`src/rtl/hex_step_counter.sv`:
```
// hex_step_counter: button-stepped up/down counter over [MIN_VAL, MAX_VAL] with decimal seven-segment output.
// Optional debounce stage is built when HEX_STEP_COUNTER_DEBOUNCE_EN is defined.
module hex_step_counter #(
  parameter int DIGITS    = 2,
  parameter int MIN_VAL   = 1,
  parameter int MAX_VAL   = 5,
  parameter int WRAP      = 1,
  parameter int DB_CYCLES = 16
) (
  input  logic                             CLOCK_50,
  input  logic                             RESET_N,
  input  logic                             STEP_N,
  input  logic                             CLEAR_N,
  input  logic [9:0]                       SW,
  output logic [7*DIGITS-1:0]              HEX,
  output logic [$clog2(MAX_VAL+1)-1:0]     COUNT,
  output logic                             ERR,
  output logic                             WRAP_PULSE
);
  localparam int CW = $clog2(MAX_VAL + 1);
  localparam int BW = 4 * DIGITS;

  // Binary to BCD (double-dabble), then per-digit segments with leading-zero blanking and error dashes.
  function automatic logic [7*DIGITS-1:0] hex_of(input logic [CW-1:0] v, input logic e);
    logic [BW-1:0] bcd;
    logic          lead;
    logic [3:0]    d;
    logic [6:0]    seg;
    hex_of = '0;
    bcd    = '0;
    lead   = 1'b1;
    for (int i = CW - 1; i >= 0; i--) begin
      for (int k = 0; k < DIGITS; k++)
        if (bcd[4*k +: 4] >= 4'd5) bcd[4*k +: 4] = bcd[4*k +: 4] + 4'd3;
      bcd = {bcd[BW-2:0], v[i]};
    end
    for (int k = DIGITS - 1; k >= 0; k--) begin
      d = bcd[4*k +: 4];
      case (d)
        4'd0:    seg = 7'b1000000;
        4'd1:    seg = 7'b1111001;
        4'd2:    seg = 7'b0100100;
        4'd3:    seg = 7'b0110000;
        4'd4:    seg = 7'b0011001;
        4'd5:    seg = 7'b0010010;
        4'd6:    seg = 7'b0000010;
        4'd7:    seg = 7'b1111000;
        4'd8:    seg = 7'b0000000;
        4'd9:    seg = 7'b0010000;
        default: seg = 7'b0111111;
      endcase
      lead = lead & (d == 4'd0) & (k != 0);
      hex_of[7*k +: 7] = e ? 7'b0111111 : (lead ? 7'b1111111 : seg);
    end
  endfunction

  logic          r_sync0, r_sync1, r_prev, r_armed;
  logic [1:0]    r_vld;
  logic          w_lvl, w_step;
  logic [CW-1:0] r_count, w_count_nx;
  logic          r_err, w_err_nx, r_wrap, w_wrap_nx;
  logic [7*DIGITS-1:0] r_hex;
  logic [CW:0]   w_ext;

  // Two-flop synchroniser; arming waits until the button has really been seen released after reset.
  always_ff @(posedge CLOCK_50 or negedge RESET_N) begin
    if (!RESET_N) begin
      r_sync0 <= 1'b1;
      r_sync1 <= 1'b1;
      r_vld   <= 2'b00;
      r_armed <= 1'b0;
    end else begin
      r_sync0 <= STEP_N;
      r_sync1 <= r_sync0;
      r_vld   <= {r_vld[0], 1'b1};
      r_armed <= r_armed | (r_vld[1] & r_sync1);
    end
  end

`ifdef HEX_STEP_COUNTER_DEBOUNCE_EN
  localparam int DW = $clog2(DB_CYCLES + 1);
  logic          r_db;
  logic [DW-1:0] r_db_cnt;

  // Debounced level follows the synchronised level only after DB_CYCLES consecutive differing cycles.
  always_ff @(posedge CLOCK_50 or negedge RESET_N) begin
    if (!RESET_N) begin
      r_db     <= 1'b1;
      r_db_cnt <= '0;
    end else if (r_sync1 == r_db) begin
      r_db_cnt <= '0;
    end else if (r_db_cnt == DW'(DB_CYCLES - 1)) begin
      r_db     <= r_sync1;
      r_db_cnt <= '0;
    end else begin
      r_db_cnt <= r_db_cnt + DW'(1);
    end
  end

  assign w_lvl = r_db;
`else
  logic w_unused_db;
  assign w_unused_db = DB_CYCLES[0];
  assign w_lvl       = r_sync1;
`endif

  // Registered copy of the level for falling-edge detection.
  always_ff @(posedge CLOCK_50 or negedge RESET_N) begin
    if (!RESET_N) r_prev <= 1'b1;
    else          r_prev <= w_lvl;
  end

  assign w_step = r_armed & r_prev & ~w_lvl;
  assign w_ext  = {1'b0, r_count};

  // Next count/error/wrap on a step event: clear, then illegal switches, then up/down step.
  always_comb begin
    w_count_nx = r_count;
    w_err_nx   = r_err;
    w_wrap_nx  = 1'b0;
    if (w_step) begin
      if (!CLEAR_N) begin
        w_count_nx = CW'(MIN_VAL);
        w_err_nx   = 1'b0;
      end else if (|SW[9:1]) begin
        w_err_nx = 1'b1;
      end else begin
        w_err_nx = 1'b0;
        if (SW[0]) begin
          if (w_ext < (CW+1)'(MAX_VAL)) begin
            w_count_nx = CW'(w_ext + (CW+1)'(1));
          end else if (WRAP != 0) begin
            w_count_nx = CW'(MIN_VAL);
            w_wrap_nx  = 1'b1;
          end
        end else begin
          if (w_ext > (CW+1)'(MIN_VAL)) begin
            w_count_nx = CW'(w_ext - (CW+1)'(1));
          end else if (WRAP != 0) begin
            w_count_nx = CW'(MAX_VAL);
            w_wrap_nx  = 1'b1;
          end
        end
      end
    end
  end

  // Counter state and one-cycle wrap pulse.
  always_ff @(posedge CLOCK_50 or negedge RESET_N) begin
    if (!RESET_N) begin
      r_count <= CW'(MIN_VAL);
      r_err   <= 1'b0;
      r_wrap  <= 1'b0;
    end else begin
      r_count <= w_count_nx;
      r_err   <= w_err_nx;
      r_wrap  <= w_wrap_nx;
    end
  end

  // Display register, one cycle behind the count.
  always_ff @(posedge CLOCK_50 or negedge RESET_N) begin
    if (!RESET_N) r_hex <= hex_of(CW'(MIN_VAL), 1'b0);
    else          r_hex <= hex_of(r_count, r_err);
  end

  assign HEX        = r_hex;
  assign COUNT      = r_count;
  assign ERR        = r_err;
  assign WRAP_PULSE = r_wrap;
endmodule

```
`config.mk`:
```
export PLATFORM = ihp-sg13g2
export DESIGN_NAME = hex_step_counter
export DESIGN_NICKNAME = d
export VERILOG_FILES = /design/src/rtl/hex_step_counter.sv
export SDC_FILE = /design/constraint.sdc
export NUM_CORES = 1
export LEC_CHECK = 0
export BUFFER_PORTS_ARGS = -buffer_cell sg13g2_buf_2
export CAP_MARGIN = 15
export CORE_AREA = 18 18 81 84
export CTS_CLUSTER_DIAMETER = 60
export DETAILED_ROUTE_END_ITERATION = 16
export DIE_AREA = 0 0 99 102
export PLACE_DENSITY_LB_ADDON = 0.3
export SLEW_MARGIN = 20
export SYNTH_ARGS = -nofsm -noshare
export SYNTH_HDL_FRONTEND = slang
export SYNTH_SLANG_ARGS = --single-unit
```
`constraint.sdc`:
```
create_clock -name CLOCK_50 -period 1.9 [get_ports CLOCK_50]
set_input_delay 0.57 -clock CLOCK_50 [delete_from_list [all_inputs] [get_ports CLOCK_50]]
set_output_delay 0.57 -clock CLOCK_50 [all_outputs]
set_load 0.01 [all_outputs]
```
; After elaboration in Yosys (flattened, before gate mapping)
; Memory sizes are Yosys's and may differ from the RTL's.
; Index checks and enable logic that the tools add are counted.
[word_totals]
ff_bits = 25
rom_bits = 56
inputBits = 14
out_inout_bits = 19
wordCells = 37
memories = 1
[mem_list]
columns = name, words, width, read_ports, rd_ports_with_merged_regs, wr, line_no
row1 = (no name shown), 8, 7, 1, 0, 0, 39  ; case (d)
[op_classes]
add_sub_neg = 2
magnitude_cmp = 2
n_eq_ne = 1
mux = 15
bitwise = 5
reduce_logical = 2
[ops]
columns = cell, count
row1 = $mux W3, 5
row2 = $mux W7, 2
row3 = $reduce_or A9 Y1, 1
row4 = $mux W1, 8
row5 = $add A3 B1 Y3 const B, 1
row6 = $and A1 B1 Y1, 3
row7 = $gt A3 B1 Y1 const B, 1
row8 = $lt A3 B3 Y1 const B, 1
row9 = $sub A3 B1 Y3 const B, 1
row10 = $ne A2 B2 Y1 const B, 1
row11 = $reduce_and A2 Y1, 1
row12 = $not A1 Y1, 1
row13 = $or A1 B1 Y1, 1

; Logic depth before layout (Yosys ltp)
; Gate-level depths: netlist (run 1).
[logic_depth]
word_depth = 6
depth_mapped = 5

; Least setup slack after synthesis (run 1)
; OpenSTA, ideal clock, no wires.
[synth_path]
path_type = input -> register
startpoint = input port SW[7]
endpoint = register r_count[1], in the netlist COUNT[1]
setup_ns = 0.129
arrival_time_ns = 1.188
required_time_ns = 1.771
setup_slack_ns = 0.583
stages = 4
path_cell_list = or4_1 or3_1 or3_1 o21ai_1
[synth_between]
elab_chain_len = 3
[synth_lines]
columns = item, line_no
row1 = "start, declared", 14  ; input logic [9:0] SW,
row2 = $reduce_or A9 Y1, 125  ; end else if (|SW[9:1]) begin
row3 = $ne A2 B2 Y1 (no source line), --
row4 = $reduce_and A2 Y1 (no source line), --
row5 = "end signal, assigned", 151  ; r_count <= CW'(MIN_VAL);
row6 = "end signal, assigned", 155  ; r_count <= w_count_nx;
row7 = "end, declared", 60  ; logic [CW-1:0] r_count, w_count_nx;
; No other way between the ends.
; A chain may end at the register's enable or synchronous reset.

; Final worst setup path (run 1)
[layout_path]
startpoint = register r_count[0], in the netlist COUNT[0]
endpoint = output port COUNT[0]
[layout_rtl]
columns = item, line_no
row1 = "end, declared", 16  ; output logic [$clog2(MAX_VAL+1)-1:0] COUNT,
; No word-level cell between the ends.

==> results of run 1 <==
## power by group
group	switching, mW	total (mW)	internal [mW]
combinational	0.0532	0.100	0.0469
clock	0.0736	0.127	0.0537
sequential	0.00911	0.585	0.575
total	0.136	0.812	0.676
## kinds of logic after synthesis
logic type      Yosys count  synth area share [%]
xor+xnor                  2                 1.774
mux                       2                 2.217
buf+inv                  20                 8.869
compound gates           14                 8.980
simple gates             36                 20.84
flops                    19                 56.87
other cells               1                0.4435
## sequential cells by signal, summed over array words and instances, names as in the netlist
name and flops:
COUNT 3, r_sync1 1, r_armed 1, WRAP_PULSE 1
ERR 1, HEX 8, r_sync0 1, r_vld 2
r_prev 1
## cell usage in the layout, fill, tap and decap left out
master / instances
tiehi: 7
a21oi_1: 4
xnor2_1: 2
or4_1: 3
nor2_1: 6
nand2_1: 4
a21o_1: 4
or3_1: 3
a221oi_1: 1
inv_1: 11
buf_2: 31
nor2b_1: 5
nand3_1: 3
dfrbpq_1: 19
or2_1: 2
buf_1: 6
nand2b_1: 3
nor4_1: 1
o21ai_1: 5
nand3b_1: 1
nor3_1: 4
mux2_1: 2
and2_1: 1
## final cells by class
cell class,instances,area [µm²]
tie,7,50.80
inverter,10,54.43
clock inverter,1,5.443
sequential,19,930.8
clock buffer,5,45.36
multi-input combinational,54,553.4
timing repair buffer,32,279.4
fill,241,2090
## path summary, 6_finish.rpt
| path | startpoint | endpoint | slack [ps] |
|---|---|---|---|
| worst max-delay path | COUNT[0] | COUNT[0] | 620 |
| worst min-delay path | r_vld[0] | r_vld[1] | 200 |
| worst max register to register | COUNT[1] | COUNT[0] | 850 |
| worst min register to register | r_vld[0] | r_vld[1] | 200 |
| max in group asynchronous | RESET_N | r_sync1 | 1010 |
| min in group asynchronous | RESET_N | HEX[1] | 630 |
## routing by layer
metal / up-vias / share of wire (%)
Metal5: - / 0
Metal4: 0 / 2.3
Metal3: 14 / 43
Metal1: 378 / -
Metal2: 283 / 54
## stage by stage
step                      setup WS [ps]  total power, mW
after detailed placement          489.2           0.6942
after floorplan                   583.4           0.6462
final                             618.9           0.8121
after CTS                         579.2           0.8206
after global placement            497.2           0.6903
after global routing              539.6           0.8468
## critical path, cell delays in order (launching register included)
cell	delay, ps
dfrbpq_1	260
inv_1	150
buf_2	120
==> impl_metrics.toml, run 1 <==
[floorplanning]
ios = 33
dieArea_um2 = 10100
start_util_pct = 40.81
die_y_um = 102
rows = 17
nWellTaps = 0
coreArea_um2 = 4010
die_w_um = 99

[timing]
skew_ps = 2.451
fin_crit_sh_pct = 67.42
min_period_ps = 1281
drv_fanout = 0
rsz0062_at_grt = "no"
finalSetupViolations = 0
maxClockFrequency_ghz = 0.7806
hold_slack_ps = 201.6
tightest_slew_ps = 290.9
max_slew_margin_pct = 88.40
setup_tns_ps = 0
final_max_slew_viol_count = 0
hold_violations = 0

[yosys]
synth-seq-area-share_pct = 56.87
synthDistinctLibCells = 24
ys.flop_type = "dfrbpq_1"
yosysTopAreaCellShare_pct = 56.87
netlist_area_um2 = 1637
synthTopCellsByArea = "dfrbpq_1 57%, buf_1 3.5%, inv_1 3.3%"
synth_cells = 94
synth_common_cells = "19 x dfrbpq_1, 10 x inv_1, 8 x buf_1, 6 x nor2_1"
synth_most_common_cell = "dfrbpq_1"
syn_avg_cell_area_um2 = 17.41
synth_area_leader_cell = "dfrbpq_1"
ys_ff_latch = 19
yosysWarnings = 1

[route]
drt_iter0_drc = 43
num_vias = 675
wirelength_mm = 2.688
antenna_left = 0
dr.pass1.iters = 4
wire_per_inst_um = 21.00
drt-metal2-wl_mm = 1.459
drc = 0
dr_wl_metal3_mm = 1.165
vias_per_cell = 5.273
wl_metal4_um = 63

[placed_design]
io_buffers = 26
place_hpwl_mm = 2.203
gp_congestion = 0.5483
place_area_um2 = 1869
post-place-cells = 122

[setup_path]
worstPathMaxFanout = 8
path_class = "reg2out"
crit_path_end_kind = "output port"
start_kind = "flip-flop"
cp.arrival_ps = 710
worst_ep_required_time_ps = 1330
worstRegToRegCells = 5

[clock_tree]
cts.path.max_buffers = 2
htree_levels = 2
cts.reportedPaths.clkPinSlew_ps = 50
cts.sinks = 19
cts_tree = "built"
ctsHoldBuffers = 0
cts-root-buf = "buf_2"
clock_latency_ps = 180
cts_resized = 0
cts_setup_buffers = 0
cts_buffers = 5

[min_path]
hold_path_depth = 0
hold_path.class = "reg2reg"

[final_layout]
syn_to_final_growth_pct = 17.30
final_area_um2 = 1920
layout.nets = 143
layout.cells.non_filler = 128
post-route-util_pct = 47.87
drive_gt1_share_pct = 24.22
n_antenna_cell = 0

[grt]
grt_pass1_vias = 698
grt_util_metal3_pct = 6.280
gr-max-usage-layer = "Metal2"
grt_max_degree = 9
track_usage_pct = 3.963
metal4_usage_pct = 0
grt_first_pass_wirelength_mm = 4.406
use_metal2_pct = 9.920
antenna_found_initial = 0
gr-total-overflow = 0

[power_and_ir_drop]
vdd_drop_max_mv = 1.537
powerDensity_nw_per_um2 = 423.0
p_leak_nw = 138.4

[run]
maxCapViolations = 0

[run_status]
outcome = "completed"
Note: power is estimated with default switching activity, not from simulation.
==> run 2, diff against run 1 <==
==> constraint.sdc (replaced) <==
create_clock -name CLOCK_50 -period 1 [get_ports CLOCK_50]
set_input_delay 0.3 -clock CLOCK_50 [delete_from_list [all_inputs] [get_ports CLOCK_50]]
set_output_delay 0.3 -clock CLOCK_50 [all_outputs]
set_load 0.01 [all_outputs]
==> run 2 against run 1 <==
Routed wire length is 5.7% higher. Clock power is 99% higher. Sequential cell count stayed put. Sequential share of layout area is 1.8 points lower. Global-route usage is 0.38 points higher. Via count is 4.4% higher. Clock-buffer cell count stayed put. Hold slack worse by 1.5 ps. Cell area is 4.2% higher. Die area stayed put. Total power is 93% higher. Worst setup slack worse by 530 ps. Largest cell class unchanged.
==> impl_metrics.toml, run 2 (synthesis results as in run 1) <==
[run_status]
outcome = "completed"

[floorplanning]
start_util_pct = 40.81
die_y_um = 102
die_w_um = 99
ios = 33
coreArea_um2 = 4010
dieArea_um2 = 10100
rows = 17
nWellTaps = 0

[timing]
drv_fanout = 0
final_max_slew_viol_count = 0
max_slew_margin_pct = 94.11
hold_violations = 0
skew_ps = 3.208
maxClockFrequency_ghz = 1.098
finalSetupViolations = 0
min_period_ps = 911.0
setup_slack_ps = 88.98
fin_crit_sh_pct = 91.10
tightest_slew_ps = 147.7
rsz0062_at_grt = "no"

[run]
maxCapViolations = 0

[clock_tree]
ctsHoldBuffers = 0
cts.reportedPaths.clkPinSlew_ps = 60
cts_setup_buffers = 0
cts_buffers = 5
cts-root-buf = "buf_2"
htree_levels = 2
cts_resized = 2
cts.path.max_buffers = 2
cts_tree = "built"
clock_latency_ps = 180
cts.sinks = 19

[route]
wirelength_mm = 2.842
drt_iter0_drc = 53
num_vias = 705
wire_per_inst_um = 21.05
drt-metal2-wl_mm = 1.629
dr_wl_metal3_mm = 1.191
antenna_left = 0
dr.pass1.iters = 4
drc = 0
vias_per_cell = 5.222
wl_metal4_um = 21

[placed_design]
place_hpwl_mm = 2.276
io_buffers = 26
dp_worst_setup_slack_ps = -104.3
place_area_um2 = 1925
gp_congestion = 0.5482

[final_layout]
drive_gt1_share_pct = 28.15
n_antenna_cell = 0
final_area_um2 = 1999
syn_to_final_growth_pct = 22.17
largest_reg_flops = 8
final_common_cell = "buf_2"
layout.nets = 150
layout_common_cells = "33 x buf_2, 17 x dfrbpq_1, 10 x inv_1, 10 x buf_1, 7 x tiehi"

[setup_path]
crit_path_end_kind = "output port"
crit_path_top_delay_cell = "dfrbpq_2"
worstPathCellList = "buf_8, buf_2"
path_class = "reg2out"
worstPathMaxFanout = 8
cp.arrival_ps = 610
start_kind = "flip-flop"
max_stage_delay_ps = 240
worst_ep_required_time_ps = 700

[grt]
gr-total-overflow = 0
grt_max_degree = 9
antenna_found_initial = 0
grt_first_pass_wirelength_mm = 4.766
track_usage_pct = 4.339
grt_pass1_vias = 784

[min_path]
hold_path.class = "reg2reg"

[power_and_ir_drop]
vdd_drop_max_mv = 2.477
powerDensity_nw_per_um2 = 782.7
p_leak_nw = 133.6
total_power_mw = 1.565
-- run 2: path summary, 6_finish.rpt --
path / startpoint / to / slack, ps / depth (start not counted)
min in group asynchronous: RESET_N / r_armed / 310 / 1
setup / recovery: COUNT[1] / COUNT[1] / 90 / 2
max in group asynchronous: RESET_N / r_vld[0] / 500 / 2
setup reg to reg: COUNT[2] / HEX[3] / 140 / 4
hold / removal: r_vld[0] / r_vld[1] / 200 / 0
hold reg to reg: r_vld[0] / r_vld[1] / 200 / 0
-- run 2: report_power, final --
| group | internal (mW) | switching, mW | total, mW |
|---|---|---|---|
| Clock | 0.102 | 0.151 | 0.253 |
| Combinational | 0.0947 | 0.103 | 0.198 |
| Sequential | 1.09 | 0.0194 | 1.11 |
| Total | 1.29 | 0.273 | 1.56 |
-- run 2: area by class of cell --
| class | instances | area [µm²] |
|---|---|---|
| Timing Repair Buffer | 39 | 350.2 |
| Fill cell | 246 | 2010 |
| Multi-Input combinational cell | 54 | 557.0 |
| Sequential cell | 19 | 934.4 |
| Tie cell | 7 | 50.80 |
| Inverter | 10 | 56.25 |
| Clock inverter | 1 | 5.443 |
| Clock buffer | 5 | 45.36 |
-- run 2: worst max-delay path, delay by kind of cell (launching register included) --
kind	cells	cell delay, ps
buffers and inverters	2	180
DFF	1	240
-- run 2: through the flow --
stage	cells	util [%]	hold WS, ps	TNS, ps
6_report	135	49.86	200.1	0
3_5_place_dp	129	48.01	185.6	-358.7
4_1_cts	135	49.37	200.3	0
5_1_grt	135	49.86	193.9	0
3_3_place_gp	129	48.01	184.6	-307.7
2_1_floorplan	100	-	183.6	-9.142
-- run 2: metal layers --
metal,vias up,GRT usage [%],share of wire (%)
Metal1,395,-,-
Metal2,302,11.24,57
Metal3,8,6.577,42
Metal4,0,0,0.74
Metal5,-,0,0
==> run 3, diff against run 2 <==
--- a/config.mk
+++ b/config.mk
@@ -7,11 +7,13 @@
 export LEC_CHECK = 0
 export BUFFER_PORTS_ARGS = -buffer_cell sg13g2_buf_2
 export CAP_MARGIN = 15
-export CORE_AREA = 18 18 81 84
+export CELL_PAD_IN_SITES_DETAIL_PLACEMENT = 1
+export CELL_PAD_IN_SITES_GLOBAL_PLACEMENT = 1
+export CORE_AREA = 18 18 88 91
 export CTS_CLUSTER_DIAMETER = 60
 export DETAILED_ROUTE_END_ITERATION = 16
-export DIE_AREA = 0 0 99 102
-export PLACE_DENSITY_LB_ADDON = 0.3
+export DIE_AREA = 0 0 106 109
+export PLACE_DENSITY = 0.74
 export SLEW_MARGIN = 20
 export SYNTH_ARGS = -nofsm -noshare
 export SYNTH_HDL_FRONTEND = slang
==> run 3 against run 2 <==
Global-route usage decreased by 0.17 points. Fmax decreased by 3.7%. Die area increased by 14%. Critical endpoint unchanged.
==> impl_metrics.toml, run 3 (synthesis results as in run 1) <==
[timing]
finalSetupViolations = 0
hold_slack_ps = 195.4
setup_tns_ps = 0
rsz0062_at_grt = "no"
min_period_ps = 945.6
fin_crit_sh_pct = 94.56
maxClockFrequency_ghz = 1.058
hold_violations = 0
tightest_slew_ps = 187.4
final_max_slew_viol_count = 0
skew_ps = 1.807
drv_fanout = 0
max_slew_margin_pct = 92.53
setup_slack_ps = 54.38

[final_layout]
largest_reg_flops = 8
layout.cells.non_filler = 134
layout_common_cells = "28 x buf_2, 18 x dfrbpq_1, 10 x inv_1"
drive_gt1_share_pct = 27.61
post-route-util_pct = 40.18
final_area_um2 = 2009
layout.nets = 149
syn_to_final_growth_pct = 22.73
n_antenna_cell = 0
n_fill_cell = 362
final_common_cell = "buf_2"

[floorplanning]
dieArea_um2 = 11550
rows = 19
coreArea_um2 = 4999
ios = 33
nWellTaps = 0
start_util_pct = 32.74
die_y_um = 109
die_w_um = 106

[grt]
track_usage_pct = 4.167
grt_pass1_vias = 802
grt_first_pass_wirelength_mm = 5.198
gr-total-overflow = 0
grt_max_degree = 9
antenna_found_initial = 0

[min_path]
hold_path.class = "reg2reg"
hold_path_depth = 0
hold_end = "r_vld[1]"
hp-start = "r_vld[0]"

[power_and_ir_drop]
vdd_drop_max_mv = 4.684
p_int_mw = 1.378
switchingPower_uw = 282.1
powerDensity_nw_per_um2 = 826.4
power_frac_comb_pct = 11.9
p_clk_share_pct = 20.7
total_power_mw = 1.660
p_seq_share_pct = 67.5
p_leak_nw = 183.6
p_sw_share_pct = 16.99

[setup_path]
start_kind = "flip-flop"
cp.arrival_ps = 650
worstPathMaxFanout = 8
worstRegToRegCells = 4
regToRegEndpoint = "COUNT[1]"
path_class = "reg2out"
r2r-start = "COUNT[2]"
crit_start = "COUNT[1]"
worst_ep_required_time_ps = 700
crit_path_end_kind = "output port"
reg2reg_setup_slack_ps = 110

[placed_design]
post-place-cells = 128
place_area_um2 = 1918
gp_congestion = 0.5273
dp_worst_setup_slack_ps = -112.8
io_buffers = 26
place_hpwl_mm = 2.593

[run_status]
outcome = "completed"

[route]
antenna_left = 0
wire_per_inst_um = 23.61
vias_per_cell = 5.142
drc = 0
wirelength_mm = 3.164
dr.pass1.iters = 4
drt_iter0_drc = 32
num_vias = 689

[clock_tree]
clock_latency_ps = 180
cts.path.max_buffers = 2
htree_levels = 2
cts_tree = "built"
cts.sinks = 19
cts_buffers = 5
cts.reportedPaths.clkPinSlew_ps = 40
cts-root-buf = "buf_4"

[run]
maxCapViolations = 0
-- run 3: changes by cell type in the layout (fill, tap and decap cells not counted) --
cell      before  now
dfrbpq_2       2    1
buf_2         33   28
buf_1         10    9
dfrbpq_1      17   18
buf_4          0    6
buf_8          1    0
-- run 3: final cells by class --
cell class / instances / area (µm²) / share of cell area [%]
timing repair buffer: 38 / 333.9 / 16.62
clock inverter: 1 / 5.443 / 0.2710
multi-input combinational: 54 / 557.0 / 27.73
tie: 7 / 50.80 / 2.529
clock buffer: 5 / 72.58 / 3.613
inverter: 10 / 56.25 / 2.800
sequential: 19 / 932.6 / 46.43
-- run 3: routing by layer --
layer   GRT usage, %  vias to the layer above  share of wire [%]  wire length, µm
Metal5             0                        -                  0                0
Metal4             0                        0                  0                0
Metal3         5.413                        0                 40             1277
Metal2         11.95                      295                 60             1886
Metal1             -                      394                  -                -
-- run 3: critical path: stages (launching register included) --
cell      delay, ps
dfrbpq_2        240
buf_4           140
buf_2            90
-- run 3: timing repair --
| item | 4_1_cts | 5_1_grt |
|---|---|---|
| endpoints found under the setup margin | 1 | 3 |
| resized for setup | 1 | 3 |
| setup buffers | 0 | 0 |
| hold buffers | 0 | 0 |
-- run 3: worst max path at each step --
stage,endpoint,slack (ps),cells past startpoint
finish,COUNT[1],50,2
floorplan,COUNT[1],-5,4
CTS,COUNT[0],2,2
global route,COUNT[1],8,2
detailed placement,COUNT[1],-110,5
global placement,COUNT[1],-80,5
-- run 3: power by group through the flow --
stage,Sequential [mW],Clock [mW],Combinational (mW)
2_1_floorplan,1.13,0,0.102
3_3_place_gp,1.13,0,0.190
3_5_place_dp,1.13,0,0.201
4_1_cts,1.12,0.356,0.202
5_1_grt,1.13,0.384,0.227
6_report,1.12,0.343,0.197
